--- src/rtl/alu_issue_sched_if.sv ---
// ============================================================================
// Module  : alu_issue_sched_if
// Brief   : Bundle handshake between the op source and the ALU issue scheduler.
// Revision: 1.0 - initial release
// ============================================================================
`default_nettype none

interface alu_issue_sched_if;
    logic        in_valid;
    logic        in_ready;
    logic [2:0]  in_en;
    logic [2:0]  in_wen;
    logic [5:0]  in_index;
    logic [17:0] in_rA;
    logic [17:0] in_rB;

    modport master (
        output in_valid, in_en, in_wen, in_index, in_rA, in_rB,
        input  in_ready
    );

    modport slave (
        input  in_valid, in_en, in_wen, in_index, in_rA, in_rB,
        output in_ready
    );
endinterface

`default_nettype wire

--- src/rtl/alu_issue_sched.sv ---
// ============================================================================
// Module  : alu_issue_sched
// Brief   : Splits a 3-slot ALU bundle into dependency-free issue phases.
// Revision: 1.0 - initial release
// ============================================================================
`default_nettype none

module alu_issue_sched #(
    parameter bit CHAIN01 = 1'b1,
    parameter int CNT_W   = 16
) (
    input  wire logic             clk,
    input  wire logic             rst,
    input  wire logic             stall_i,
    alu_issue_sched_if.slave      bus,
    output logic [2:0]            iss_en_o,
    output logic [1:0]            iss_phase_o,
    output logic                  do_stall_o,
    output logic [2:0]            do_split_o,
    output logic [CNT_W-1:0]      split_cnt_o
);

    typedef enum logic [0:0] {
        ST_IDLE = 1'b0,
        ST_ISS  = 1'b1
    } state_t;

    localparam logic [CNT_W-1:0] C_CNT_MAX = {CNT_W{1'b1}};
    localparam logic [CNT_W-1:0] C_CNT_ONE = {{(CNT_W-1){1'b0}}, 1'b1};

    state_t           state_q, state_d;
    logic [1:0]       p_q, p_d;
    logic [1:0]       nph_q, nph_d;
    logic [5:0]       ph_q, ph_d;
    logic [2:0]       en_q, en_d;
    logic [2:0]       iss_en_q, iss_en_d;
    logic [1:0]       iss_phase_q, iss_phase_d;
    logic [2:0]       do_split_q, do_split_d;
    logic [CNT_W-1:0] cnt_q, cnt_d;

    // Forwarding tag each slot's result is known by inside the bundle
    logic [5:0] w_tag [3];
    for (genvar g = 0; g < 3; g++) begin : g_tag
        assign w_tag[g] = {4'b1100, bus.in_index[2*g +: 2]};
    end

    function automatic logic src_hit(input logic [5:0] ra, input logic [5:0] rb,
                                     input logic [5:0] tag);
        return (ra == tag) || (rb == tag);
    endfunction

    function automatic logic [2:0] phase_mask(input logic [5:0] ph, input logic [2:0] en,
                                              input logic [1:0] k);
        logic [2:0] m;
        m = 3'b000;
        for (int s = 0; s < 3; s++) begin
            m[s] = en[s] && (ph[2*s +: 2] == k);
        end
        return m;
    endfunction

    logic       w_dep10, w_dep20, w_dep21;
    logic [1:0] w_ph1, w_ph2, w_ph2a, w_ph2b, w_maxph;
    logic [5:0] w_ph;
    logic [2:0] w_split;
    logic       w_last, w_accept;

    assign w_dep10 = bus.in_en[1] & bus.in_en[0] & bus.in_wen[0]
                   & src_hit(bus.in_rA[11:6], bus.in_rB[11:6], w_tag[0]);
    assign w_dep20 = bus.in_en[2] & bus.in_en[0] & bus.in_wen[0]
                   & src_hit(bus.in_rA[17:12], bus.in_rB[17:12], w_tag[0]);
    assign w_dep21 = bus.in_en[2] & bus.in_en[1] & bus.in_wen[1]
                   & src_hit(bus.in_rA[17:12], bus.in_rB[17:12], w_tag[1]);

    // Slot 1 may chain off slot 0 in-phase; slot 2 must always wait a phase
    assign w_ph1   = (w_dep10 && !CHAIN01) ? 2'd1 : 2'd0;
    assign w_ph2a  = w_dep20 ? 2'd1 : 2'd0;
    assign w_ph2b  = w_dep21 ? (w_ph1 + 2'd1) : 2'd0;
    assign w_ph2   = (w_ph2a > w_ph2b) ? w_ph2a : w_ph2b;
    assign w_maxph = (w_ph2 > w_ph1) ? w_ph2 : w_ph1;
    assign w_ph    = {w_ph2, w_ph1, 2'd0};
    assign w_split = {(w_ph2 != 2'd0), (w_ph1 != 2'd0), 1'b0};

    assign w_last        = (p_q == (nph_q - 2'd1));
    assign bus.in_ready  = !stall_i && ((state_q == ST_IDLE) || w_last);
    assign w_accept      = bus.in_valid && bus.in_ready;

    always_ff @(posedge clk) begin
        if (rst) begin
            state_q     <= ST_IDLE;
            p_q         <= 2'd0;
            nph_q       <= 2'd1;
            ph_q        <= 6'd0;
            en_q        <= 3'd0;
            iss_en_q    <= 3'd0;
            iss_phase_q <= 2'd0;
            do_split_q  <= 3'd0;
            cnt_q       <= '0;
        end else begin
            state_q     <= state_d;
            p_q         <= p_d;
            nph_q       <= nph_d;
            ph_q        <= ph_d;
            en_q        <= en_d;
            iss_en_q    <= iss_en_d;
            iss_phase_q <= iss_phase_d;
            do_split_q  <= do_split_d;
            cnt_q       <= cnt_d;
        end
    end

    always_comb begin
        state_d     = state_q;
        p_d         = p_q;
        nph_d       = nph_q;
        ph_d        = ph_q;
        en_d        = en_q;
        iss_en_d    = iss_en_q;
        iss_phase_d = iss_phase_q;
        do_split_d  = do_split_q;
        cnt_d       = cnt_q;
        if (!stall_i) begin
            if ((state_q == ST_ISS) && !w_last) begin
                p_d         = p_q + 2'd1;
                iss_en_d    = phase_mask(ph_q, en_q, p_q + 2'd1);
                iss_phase_d = p_q + 2'd1;
            end else if (w_accept) begin
                state_d     = ST_ISS;
                p_d         = 2'd0;
                nph_d       = w_maxph + 2'd1;
                ph_d        = w_ph;
                en_d        = bus.in_en;
                iss_en_d    = phase_mask(w_ph, bus.in_en, 2'd0);
                iss_phase_d = 2'd0;
                do_split_d  = w_split;
                if ((w_split != 3'd0) && (cnt_q != C_CNT_MAX)) begin
                    cnt_d = cnt_q + C_CNT_ONE;
                end
            end else begin
                state_d     = ST_IDLE;
                p_d         = 2'd0;
                iss_en_d    = 3'd0;
                iss_phase_d = 2'd0;
                do_split_d  = 3'd0;
            end
        end
    end

    assign iss_en_o    = iss_en_q;
    assign iss_phase_o = iss_phase_q;
    assign do_stall_o  = (state_q == ST_ISS) && !w_last;
    assign do_split_o  = do_split_q;
    assign split_cnt_o = cnt_q;

endmodule

`default_nettype wire

--- src/flat_wrapper.sv ---
// flat-port wrapper written by rule: the top's interface ports become plain ports
module alu_issue_sched_flat 
#(
    parameter bit CHAIN01 = 1'b1,
    parameter int CNT_W   = 16
)
  (clk, rst, stall_i, iss_en_o, iss_phase_o, do_stall_o, do_split_o, split_cnt_o, bus_in_valid, bus_in_en, bus_in_wen, bus_in_index, bus_in_rA, bus_in_rB, bus_in_ready);
  alu_issue_sched_if bus_i ();
  input  wire logic clk;
  input  wire logic rst;
  input  wire logic stall_i;
  output logic [2:0] iss_en_o;
  output logic [1:0] iss_phase_o;
  output logic do_stall_o;
  output logic [2:0] do_split_o;
  output logic [CNT_W-1:0] split_cnt_o;
  input wire logic [$bits(bus_i.in_valid)-1:0] bus_in_valid;
  input wire logic [$bits(bus_i.in_en)-1:0] bus_in_en;
  input wire logic [$bits(bus_i.in_wen)-1:0] bus_in_wen;
  input wire logic [$bits(bus_i.in_index)-1:0] bus_in_index;
  input wire logic [$bits(bus_i.in_rA)-1:0] bus_in_rA;
  input wire logic [$bits(bus_i.in_rB)-1:0] bus_in_rB;
  output wire logic [$bits(bus_i.in_ready)-1:0] bus_in_ready;
  assign bus_i.in_valid = bus_in_valid;
  assign bus_i.in_en = bus_in_en;
  assign bus_i.in_wen = bus_in_wen;
  assign bus_i.in_index = bus_in_index;
  assign bus_i.in_rA = bus_in_rA;
  assign bus_i.in_rB = bus_in_rB;
  assign bus_in_ready = bus_i.in_ready;
  alu_issue_sched #(.CHAIN01(CHAIN01), .CNT_W(CNT_W)) u_core (.clk(clk), .rst(rst), .stall_i(stall_i), .bus(bus_i), .iss_en_o(iss_en_o), .iss_phase_o(iss_phase_o), .do_stall_o(do_stall_o), .do_split_o(do_split_o), .split_cnt_o(split_cnt_o));
endmodule
--- config.mk ---
export PLATFORM = ihp-sg13g2
export DESIGN_NAME = alu_issue_sched_flat
export DESIGN_NICKNAME = d
export VERILOG_FILES = /design/src/rtl/alu_issue_sched_if.sv /design/src/rtl/alu_issue_sched.sv /design/src/flat_wrapper.sv
export SDC_FILE = /design/constraint.sdc
export NUM_CORES = 1
export LEC_CHECK = 0
export BUFFER_PORTS_ARGS = -buffer_cell sg13g2_buf_2
export CAP_MARGIN = 5
export CELL_PAD_IN_SITES_DETAIL_PLACEMENT = 0
export CELL_PAD_IN_SITES_GLOBAL_PLACEMENT = 1
export CORE_UTILIZATION = 35
export CTS_BUF_LIST = sg13g2_buf_8
export DETAILED_ROUTE_END_ITERATION = 10
export PLACE_DENSITY = 0.75
export SYNTH_ARGS = -nofsm -noshare
export SYNTH_HDL_FRONTEND = slang
export SYNTH_SLANG_ARGS = --single-unit
--- constraint.sdc ---
create_clock -name clk -period 1.4 [get_ports clk]
set_clock_uncertainty 0.2 [all_clocks]
set_input_delay 0.14 -clock clk [delete_from_list [all_inputs] [get_ports clk]]
set_output_delay 0.14 -clock clk [all_outputs]
set_load 0.005 [all_outputs]
==> metrics.md, run 1 <==
| Metric | Value |
|---|---|
| Startpoint types | `register` |
| Crit Path Max Fanout | `4` |
| H-tree levels | `2` |
| Post-route total power | `1720 uW` |
| CTS Sinks | `28` |
| Run status | `finished with violations` |
| Syn. warnings | `1` |
| Wl on Metal2 | `3750 um` |
| Mapped Cells | `roughly 210` |
| Most common cell after layout, fill and taps aside | `buf_2` |
| N_taps | `0` |
| Leakage | `0.277 uW` |
| Final Max Tran Viols | `0` |
| CTS Root Buffer Type | `buf_8` |
| Final hold vios | `0` |
| VDD IR-drop max | `5210 uV` |
| Core box area | `8620 sq um` |
| RSZ-0062 raised after global routing | `yes` |
| Failing checks | `negative setup slack` |
| TritonRoute pass-1 iters | `4` |
| Critical Path AT | `~1.3 ns` |
| Drt wl/cell | `19.4 um` |
| Post-DP HPWL | `5470 um` |
| Share of cells above drive strength 1 | `0.273` |
| Iter 0 DRT Violations | `50` |
| Worst Path Required | `~1.2 ns` |
| Worst-margin pin slew | `0.245 ns` |
| CTS tree | `done` |
| CP endpoint kind | `register` |
| F_max | `~0.67 GHz` |
| IO buf count | `48` |
| Cell Count, Final, Fillers Out | `about 350` |
| Max layer used | `Metal4` |
| Max-cap violations | `0` |
| Largest net degree at the start of global routing | `9` |
| Via Count | `between 1.5k and 2k` |
| Fin util | `0.530` |
| Total global routing track utilization | `0.0567` |
| Worst-case clock buffer depth | `2` |
| Die width | `approximately 130 um` |
| Crit share post-route | `1.07` |
| Clock transition at the registers of the reported paths | `0.03 ns` |
| Worst slew margin | `0.902` |
| Setup CP Type | `reg -> reg` |
| Most frequent cells in the layout | `58 x buf_2, 50 x buf_1, 28 x tiehi, 24 x nor2_1, 21 x dfrbpq_1` |
| Routed Metal4 length | `slightly below 60 um` |
| Pwr Density | `377 nW/um^2` |
| DP Worst Slack | `-0.131 ns` |
| Residual DRC | `0` |
| Worst-Skew Late Latency | `0.15 ns` |
| Antenna Nets Post-Route | `0` |
| Register area share after synthesis | `0.430` |
| CTS buffer count | `5` |
| Initial antenna violation count | `0` |
| Cell Area, Synth | `between 3000 and 4000 sq um` |
| Routed Wire Length | `roughly 7000 um` |
| Routability Congestion | `0.544` |
| Max-fanout violation count | `0` |
| First-pass GRT wire length | `between 10000 and 15000 um` |
| Setup slack after layout | `-0.0941 ns` |
| Synth unique cells | `33` |
| Global route total overflow | `0` |
| Via density | `5.12` |
| Area grow syn2layout | `43.4%` |
| Fill count | `499` |
| Final setup fails | `12` |
| FP Rows | `24` |
| Vias in the first global route | `around 1.9k` |
| Ant. Diodes | `0` |
| Synthesis-stage register bit count | `28` |
| Hold WC Path Type | `in -> reg` |
| Starting density of the core | `0.370` |
| Placed insts | `330` |
| Top_reg_cell synth | `dfrbpq_1` |
| Tightest hold margin | `about 0.05 ns` |
| WL Metal3 | `3030 um` |
| Die height | `130 um` |
| Nets@finish | `about 400` |
| Tmin final | `1.49 ns` |
| Full die area | `17000 sq um` |
| Synthesized area per cell | `between 10 and 15 sq um` |
| I/O pin total | `78` |
-- cell type report --
cell class              count  area [sq um]  area share
tie cells                  30           218      0.0476
repair buffers            117          1060       0.232
flip-flops and latches     28          1380       0.303
clock buffers               5           118      0.0258
inverters                  14          76.2      0.0167
clock inverters             3          16.3     0.00357
multi-input cells         155          1700       0.371
-- cells by family after synthesis --
logic type | after synthesis | share of synthesized area
other cells | 2 | 0.00455
buf+inv | 29 | 0.0603
flops | 28 | 0.430
simple gates | 107 | 0.316
mux | 10 | 0.0569
compound gates | 31 | 0.0996
xor+xnor | 7 | 0.0319
-- critical path: stages (launching register included) --
cell      delay (ns)
dfrbpq_2        0.18
xnor2_1         0.12
or4_1           0.17
nand3_1         0.09
buf_1           0.11
buf_1           0.07
nand4_1         0.16
or3_2           0.20
a21oi_1         0.07
-- Yosys cell counts (2+ instances only) --
cell type,count,area (sq um)
and4_2,2,32.7
a22oi_1,2,21.7
nor2_1,25,181
xnor2_1,7,102
or4_1,2,29.0
o21ai_1,5,45.4
inv_1,14,76.2
nand2_1,10,72.6
nor3_1,10,90.7
nand2b_1,6,54.4
mux2_1,10,181
buf_1,11,79.8
a221oi_1,5,72.6
nand3_1,12,109
nand4_1,13,142
dfrbpq_1,28,1370
and2_1,4,36.3
a21oi_1,18,163
buf_2,4,36.3
and4_1,2,29.0
nor4_1,2,21.8
nor2b_1,11,99.8
-- registers in the layout, summed over array words and instances (netlist names) --
signal / cells
u_core.do_split_o: 1
u_core.ph_q: 1
u_core.iss_en_o: 3
u_core.p_q: 2
u_core.state_q: 1
u_core.en_q: 3
u_core.split_cnt_o: 16
u_core.nph_q: 1
-- through the flow --
step                instance area [sq um]  setup TNS [ns]
finish                               4570          -0.363
global route                         4570           -2.82
CTS                                  4520          -0.416
detailed placement                   4230           -1.42
global placement                     4230          -0.699
floorplan                            3470          -0.348
-- path summary, 6_finish.rpt --
kind / cells past startpoint / slack, ns / endpoint / start
hold reg to reg: 2 / 0.10 / u_core.en_q[0] / u_core.en_q[0]
setup / recovery: 8 / -0.09 / u_core.split_cnt_o[2] / u_core.p_q[1]
hold / removal: 3 / 0.05 / u_core.iss_en_o[0] / bus_in_en[0]
setup reg to reg: 8 / -0.09 / u_core.split_cnt_o[2] / u_core.p_q[1]
-- repair_timing --
action                                 CTS  global route
hold buffers                             3             0
cloned                                   0             0
setup endpoints to repair               24            29
setup buffers                            8             4
resized for setup                        9             7
endpoints found under the hold margin    4             0
pin swaps                               24             5
-- routing by layer --
metal	up-vias	global-route usage
Metal1	1015	-
Metal2	768	0.142
Metal3	18	0.0910
Metal4	0	0
Metal5	-	0
-- where the power goes --
part	switching (uW)	internal, uW
logic	77.0	76.8
clock network	199	271
registers	3.64	1090
total	280	1440
No activity file was read; power rests on OpenSTA's default activity.
==> run 2, diff against run 1 <==
--- a/config.mk
+++ b/config.mk
@@ -9,10 +9,11 @@
 export CAP_MARGIN = 5
 export CELL_PAD_IN_SITES_DETAIL_PLACEMENT = 0
 export CELL_PAD_IN_SITES_GLOBAL_PLACEMENT = 1
-export CORE_UTILIZATION = 35
-export CTS_BUF_LIST = sg13g2_buf_8
+export CORE_UTILIZATION = 34
+export CTS_BUF_LIST = sg13g2_buf_16
+export CTS_CLUSTER_SIZE = 4
 export DETAILED_ROUTE_END_ITERATION = 10
-export PLACE_DENSITY = 0.75
+export PLACE_DENSITY = 0.74
 export SYNTH_ARGS = -nofsm -noshare
 export SYNTH_HDL_FRONTEND = slang
 export SYNTH_SLANG_ARGS = --single-unit
==> run 2 against run 1 <==
  * The flow still finishes with violations (negative setup slack)
  * First-iteration DRC count rose by 12%
  * Total power rose by 17%
  * Fmax barely moved
  * Global-route usage barely moved
  * Non-clock buffer count fell by 2
  * Combinational power barely moved
  * Worst setup slack improved by 0.00069 ns
  * Utilization fell by 1.6 points
  * Sequential power barely moved
  * Critical endpoint is now u_core.split_cnt_o[5]
==> metrics.md, run 2 (synthesis results as in run 1) <==
| Metric | Value |
|---|---|
| VDD IR-drop max | `2500 uV` |
| Leakage | `0.300 uW` |
| Die height | `~130 um` |
| Routability Congestion | `between 0.5 and 0.6` |
| Post-route total power | `slightly above 2000 uW` |
| Hold WC Path Type | `in -> reg` |
| R2R Path Start | `u_core.ph_q[4]` |
| Antenna Nets Post-Route | `0` |
| Most common cell after layout, fill and taps aside | `buf_2` |
| Area grow syn2layout | `47.1%` |
| Global route total overflow | `0` |
| N_taps | `0` |
| Largest net degree at the start of global routing | `9` |
| Worst-margin pin slew | `about 0.16 ns` |
| Share of total power in the clock network | `0.380` |
| Sequential Power Share | `0.545` |
| Die width | `between 100 and 150 um` |
| Core box area | `approximately 9000 sq um` |
| Startpoint types | `register` |
| Max FFs per register | `16` |
| CP endpoint kind | `register` |
| Worst-case clock buffer depth | `2` |
| IO buf count | `48` |
| Sw Ratio | `0.158` |
| Final Max Tran Viols | `0` |
| First-pass GRT wire length | `11300 um` |
| Residual DRC | `0` |
| Crit Path Max Fanout | `6` |
| Worst Path Required | `approximately 1.2 ns` |
| Worst slew margin | `0.937` |
| Post-DP HPWL | `5530 um` |
| Failing checks | `negative setup slack` |
| Pwr Density | `431 nW/um^2` |
| FP Rows | `25` |
| Run status | `finished with violations` |
| Nets@finish | `between 400 and 500` |
| Routed Metal4 length | `around 110 um` |
| Max-cap violations | `0` |
| Ant. Diodes | `0` |
| Switching power | `about 320 uW` |
| Max-fanout violation count | `0` |
| Full die area | `~17000 sq um` |
| RR Endpoint | `u_core.split_cnt_o[5]` |
| Setup CP Type | `reg -> reg` |
| Worst-Skew Late Latency | `around 0.14 ns` |
| Path depth of the worst reg2reg path | `8` |
| F_max | `0.670 GHz` |
| Iter 0 DRT Violations | `56` |
| Crit share post-route | `1.07` |
| Setup crit end | `u_core.split_cnt_o[5]` |
| Vias in the first global route | `about 1.9k` |
| Clock transition at the registers of the reported paths | `0.02 ns` |
| Int Power | `between 1500 and 2000 uW` |
| Routed Wire Length | `slightly below 7000 um` |
| Wl on Metal2 | `between 3000 and 4000 um` |
| I/O pin total | `a little under 80` |
| CTS tree | `done` |
| Placed insts | `around 330` |
| Comb pwr share | `0.075` |
| Initial antenna violation count | `0` |
| Via density | `between 5 and 6` |
| WL Metal3 | `3040 um` |
| Final setup fails | `16` |
| Starting density of the core | `0.350` |
| Most frequent cells in the layout | `58 x buf_2, 47 x buf_1, 28 x tiehi, 24 x nor2_1, 21 x dfrbpq_1` |
| Setup slack after layout | `-0.0934 ns` |
| Total global routing track utilization | `0.0568` |
| Source of the critical timing path | `u_core.ph_q[4]` |
| Drt wl/cell | `~20 um` |
| Critical Path AT | `between 1 and 1.5 ns` |
| Final hold vios | `0` |
| RSZ-0062 raised after global routing | `yes` |
| Cell Count, Final, Fillers Out | `between 300 and 400` |
| Via Count | `approximately 1.8k` |
| H-tree levels | `2` |
| TritonRoute pass-1 iters | `4` |
| Tightest hold margin | `about 0.023 ns` |
| Share of cells above drive strength 1 | `0.280` |
| CTS Root Buffer Type | `buf_16` |
| Tmin final | `~1.5 ns` |
| Slack of the worst reg-to-reg path | `-0.09 ns` |
| CTS Sinks | `28` |
| CTS buffer count | `5` |
| Fin util | `0.514` |
## run 2: cell count changes in the layout (fill, tap and decap cells not counted), sizes merged
cell,before,now
dlygate4sd3,3,1
## run 2: cell type report
| type | instances | area [sq um] |
|---|---|---|
| sequential | 28 | 1380 |
| tie | 30 | 218 |
| fill | 558 | 4430 |
| multi-input combinational | 155 | 1700 |
| clock inverter | 3 | 16.3 |
| inverter | 14 | 76.2 |
| timing repair buffer | 115 | 1070 |
| clock buffer | 5 | 227 |
## run 2: power groups by stage
stage                     Combinational [uW]  Clock [uW]  Sequential [uW]
after floorplan                         69.9           0             1110
after global placement                   133           0             1110
after detailed placement                 134           0             1110
after CTS                                145         786             1100
after global routing                     170         811             1100
final                                    151         767             1100
## run 2: how the worst min path moves through the flow
stage                             from                  to  slack [ns]  cells after the start
floorplan                 bus_in_en[0]      u_core.en_q[0]        0.05                      2
global placement    u_core.iss_en_o[2]  u_core.iss_en_o[2]        0.09                      2
detailed placement  u_core.iss_en_o[2]  u_core.iss_en_o[2]         0.1                      2
CTS                       bus_in_en[0]      u_core.en_q[0]        0.02                      3
global route              bus_in_en[0]      u_core.en_q[0]        0.05                      3
finish                    bus_in_en[0]      u_core.en_q[0]        0.02                      3
## run 2: critical path, cell delays in order (launching register included)
cell	delay, ns
dfrbpq_2	0.18
xnor2_1	0.12
or4_1	0.18
nand3_1	0.06
buf_8	0.09
nand3_1	0.10
buf_4	0.11
nor4_2	0.14
mux2_1	0.19
## run 2: per-layer routing
layer   global-route usage  vias to the layer above  share of wire
Metal5                   0                        -              0
Metal4                   0                        0          0.015
Metal3              0.0882                       16           0.44
Metal2               0.146                      728           0.54
Metal1                   -                     1015              -
## run 2: per-stage QoR
| stage | setup TNS, ns | area, sq um | setup slack (ns) |
|---|---|---|---|
| floorplan | -0.348 | 3470 | -0.0742 |
| finish | -0.862 | 4690 | -0.0934 |
| global route | -2.69 | 4690 | -0.162 |
| detailed placement | -0.599 | 4250 | -0.0998 |
| CTS | -0.608 | 4600 | -0.0764 |
| global placement | -0.314 | 4250 | -0.0635 |
## run 2: timing repair
action | in CTS | in global routing
setup buffers | 8 | 3
gates resized for setup | 2 | 13
pin swaps | 6 | 9
hold endpoints to repair | 1 | 0
hold buffers | 1 | 0
endpoints found under the setup margin | 16 | 29
==> run 3, diff against run 2 <==
--- a/config.mk
+++ b/config.mk
@@ -9,11 +9,12 @@
 export CAP_MARGIN = 5
 export CELL_PAD_IN_SITES_DETAIL_PLACEMENT = 0
 export CELL_PAD_IN_SITES_GLOBAL_PLACEMENT = 1
-export CORE_UTILIZATION = 34
+export CORE_UTILIZATION = 41
 export CTS_BUF_LIST = sg13g2_buf_16
 export CTS_CLUSTER_SIZE = 4
 export DETAILED_ROUTE_END_ITERATION = 10
-export PLACE_DENSITY = 0.74
+export PLACE_DENSITY = 0.84
+export SETUP_SLACK_MARGIN = 0.1
 export SYNTH_ARGS = -nofsm -noshare
 export SYNTH_HDL_FRONTEND = slang
 export SYNTH_SLANG_ARGS = --single-unit
==> constraint.sdc (replaced) <==
create_clock -name clk -period 1.9 [get_ports clk]
set_clock_uncertainty 0.2 [all_clocks]
set_input_delay 0.19 -clock clk [delete_from_list [all_inputs] [get_ports clk]]
set_output_delay 0.19 -clock clk [all_outputs]
set_load 0.005 [all_outputs]
==> run 3 against run 2 <==
  * The flow now finishes without violations
  * Non-clock buffer count fell by 51
  * Sequential cell count unchanged
  * Utilization rose by 4.2 points
  * Worst setup slack improved by 0.31 ns
  * Sequential share of layout area rose by 4.3 points
  * Global-route usage hardly changed
  * Sequential power shrank 26%
  * Critical endpoint is now u_core.split_cnt_o[12]
==> metrics.md, run 3 (synthesis results as in run 1) <==
| Metric | Value |
|---|---|
| Fill count | `around 440` |
| I/O pin total | `78` |
| Hold WC Path Type | `in -> reg` |
| Setup CP Type | `reg -> reg` |
| Worst-Skew Late Latency | `around 0.14 ns` |
| N_taps | `0` |
| Ant. Diodes | `0` |
| VDD IR-drop max | `about 3500 uV` |
| Global route total overflow | `0` |
| Crit-path slowest cell | `and4_2` |
| RSZ-0062 raised after global routing | `no` |
| Die height | `123 um` |
| Die width | `roughly 120 um` |
| Crit-path most repeated cell | `nand3_1` |
| Max FFs per register | `16` |
| Final setup fails | `0` |
| Worst-margin pin slew | `0.329 ns` |
| Residual DRC | `0` |
| Max-cap violations | `0` |
| Full die area | `between 15000 and 20000 sq um` |
| Worst stage delay on the critical path | `0.25 ns` |
| CTS Root Buffer Type | `buf_16` |
| Most frequent cells in the layout | `48 x buf_2, 28 x dfrbpq_1, 28 x tiehi, 25 x nor2_1, 18 x a21oi_1` |
| Core box area | `between 7000 and 8000 sq um` |
| Register area | `roughly 1400 sq um` |
| Tmin final | `between 1.5 and 2 ns` |
| Worst-case clock buffer depth | `2` |
| Sw Ratio | `0.150` |
| R2R Path Start | `u_core.split_cnt_o[2]` |
| FP Rows | `22` |
| Vias in the first global route | `around 1.7k` |
| Share of total power in the clock network | `0.380` |
| Routed Metal4 length | `approximately 90 um` |
| Initial antenna violation count | `0` |
| Comb pwr share | `0.060` |
| Switching power | `218 uW` |
| Sequential Power Share | `0.561` |
| Worst slew margin | `0.869` |
| Largest net degree at the start of global routing | `9` |
| Post-DP HPWL | `4880 um` |
| Slack of the worst reg-to-reg path | `0.22 ns` |
| Final Max Tran Viols | `0` |
| WL Metal3 | `~2700 um` |
| Pwr Density | `between 300 and 400 nW/um^2` |
| Final TNS setup | `0 ns` |
| F_max | `around 0.59 GHz` |
| Crit Path Max Fanout | `6` |
| Run status | `complete, no violations` |
| Via density | `between 5 and 6` |
| Routed Wire Length | `between 6000 and 7000 um` |
| Wl on Metal2 | `3400 um` |
| Clock transition at the registers of the reported paths | `around 0.020 ns` |
| TritonRoute pass-1 iters | `4` |
| CTS Sinks | `28` |
| CTS tree | `done` |
| Via Count | `1641` |
| Leakage | `0.218 uW` |
| Final hold vios | `0` |
| Routability Congestion | `0.527` |
| Min-delay src | `bus_in_en[1]` |
| Max layer used | `Metal4` |
| Total global routing track utilization | `0.0572` |
| Share of cells above drive strength 1 | `0.206` |
| Int Power | `roughly 1200 uW` |
| Antenna Nets Post-Route | `0` |
| Area grow syn2layout | `27.4%` |
| Critical Path AT | `approximately 1.5 ns` |
| Nets@finish | `350` |
| IO buf count | `48` |
| CTS buffer count | `5` |
| CP endpoint kind | `register` |
| Crit share post-route | `0.885` |
| Source of the critical timing path | `u_core.split_cnt_o[2]` |
| H-tree levels | `2` |
| Drt wl/cell | `around 21 um` |
| Crit-path cells | `and4_2 > nand3_1 > a21oi_2 > nand3_1 > nor4_2 > mux2_1` |
| Fin util | `0.556` |
| Startpoint types | `register` |
| Iter 0 DRT Violations | `just over 80` |
| Starting density of the core | `0.436` |
| First-pass GRT wire length | `10000 um` |
| Area of the multi-input gates | `between 1500 and 2000 sq um` |
| Most common cell after layout, fill and taps aside | `buf_2` |
| Tightest hold margin | `~0.04 ns` |
| Worst Path Required | `roughly 1.7 ns` |
| Max-fanout violation count | `0` |
-- run 3: changes by cell type in the layout (fill, tap and decap cells not counted), moves of 3 or more --
| cell | delta |
|---|---|
| nor3_2 | -8 |
| dfrbpq_1 | +7 |
| buf_2 | -10 |
| inv_1 | -3 |
| buf_1 | -32 |
| buf_8 | -6 |
| nor3_1 | +8 |
| dfrbpq_2 | -7 |
-- run 3: area by class of cell --
| cell class | instances | share of cell area |
|---|---|---|
| clock buffers | 5 | 0.0559 |
| inverters | 14 | 0.0188 |
| multi-input cells | 155 | 0.396 |
| flip-flops and latches | 28 | 0.338 |
| tie cells | 30 | 0.0536 |
| repair buffers | 64 | 0.138 |
-- run 3: worst paths after layout --
check | end | depth (start not counted)
worst max-delay path | u_core.split_cnt_o[12] | 6
worst min-delay path | u_core.en_q[1] | 3
worst max register to register | u_core.split_cnt_o[12] | 6
worst min register to register | u_core.iss_en_o[2] | 2
-- run 3: worst max-delay path: cells and delay by family (launching register included) --
| kind | cells | cell delay [ns] |
|---|---|---|
| flops | 1 | 0.22 |
| mux | 1 | 0.20 |
| compound gates | 1 | 0.12 |
| simple gates | 4 | 0.83 |
-- run 3: what timing repair did --
| item | CTS | global route |
|---|---|---|
| setup endpoints to repair | 0 | 7 |
| setup buffers | 0 | 1 |
| resized for setup | 0 | 0 |
| hold buffers | 0 | 0 |
-- run 3: layer usage --
metal,GRT usage,vias up
Metal1,-,906
Metal2,0.150,710
Metal3,0.0867,25
Metal4,0,0
Metal5,0,-
-- run 3: per-stage QoR --
step           instance area (sq um)  power (uW)  setup WS (ns)  cells
5_1_grt                         4060        1480          0.106    296
3_5_place_dp                    3820         901          0.213    290
6_report                        4060        1450          0.219    296
4_1_cts                         4050        1450          0.200    295
3_3_place_gp                    3820         899          0.224    290
2_1_floorplan                   3390         866          0.399    242
-- run 3: power by group through the flow --
stage | sequential (uW) | clock [uW] | combinational (uW)
floorplan | 816 | 0 | 50.4
global placement | 816 | 0 | 83.0
detailed placement | 817 | 0 | 84.2
CTS | 811 | 555 | 84.5
global route | 811 | 573 | 98.1
finish | 811 | 549 | 86.6
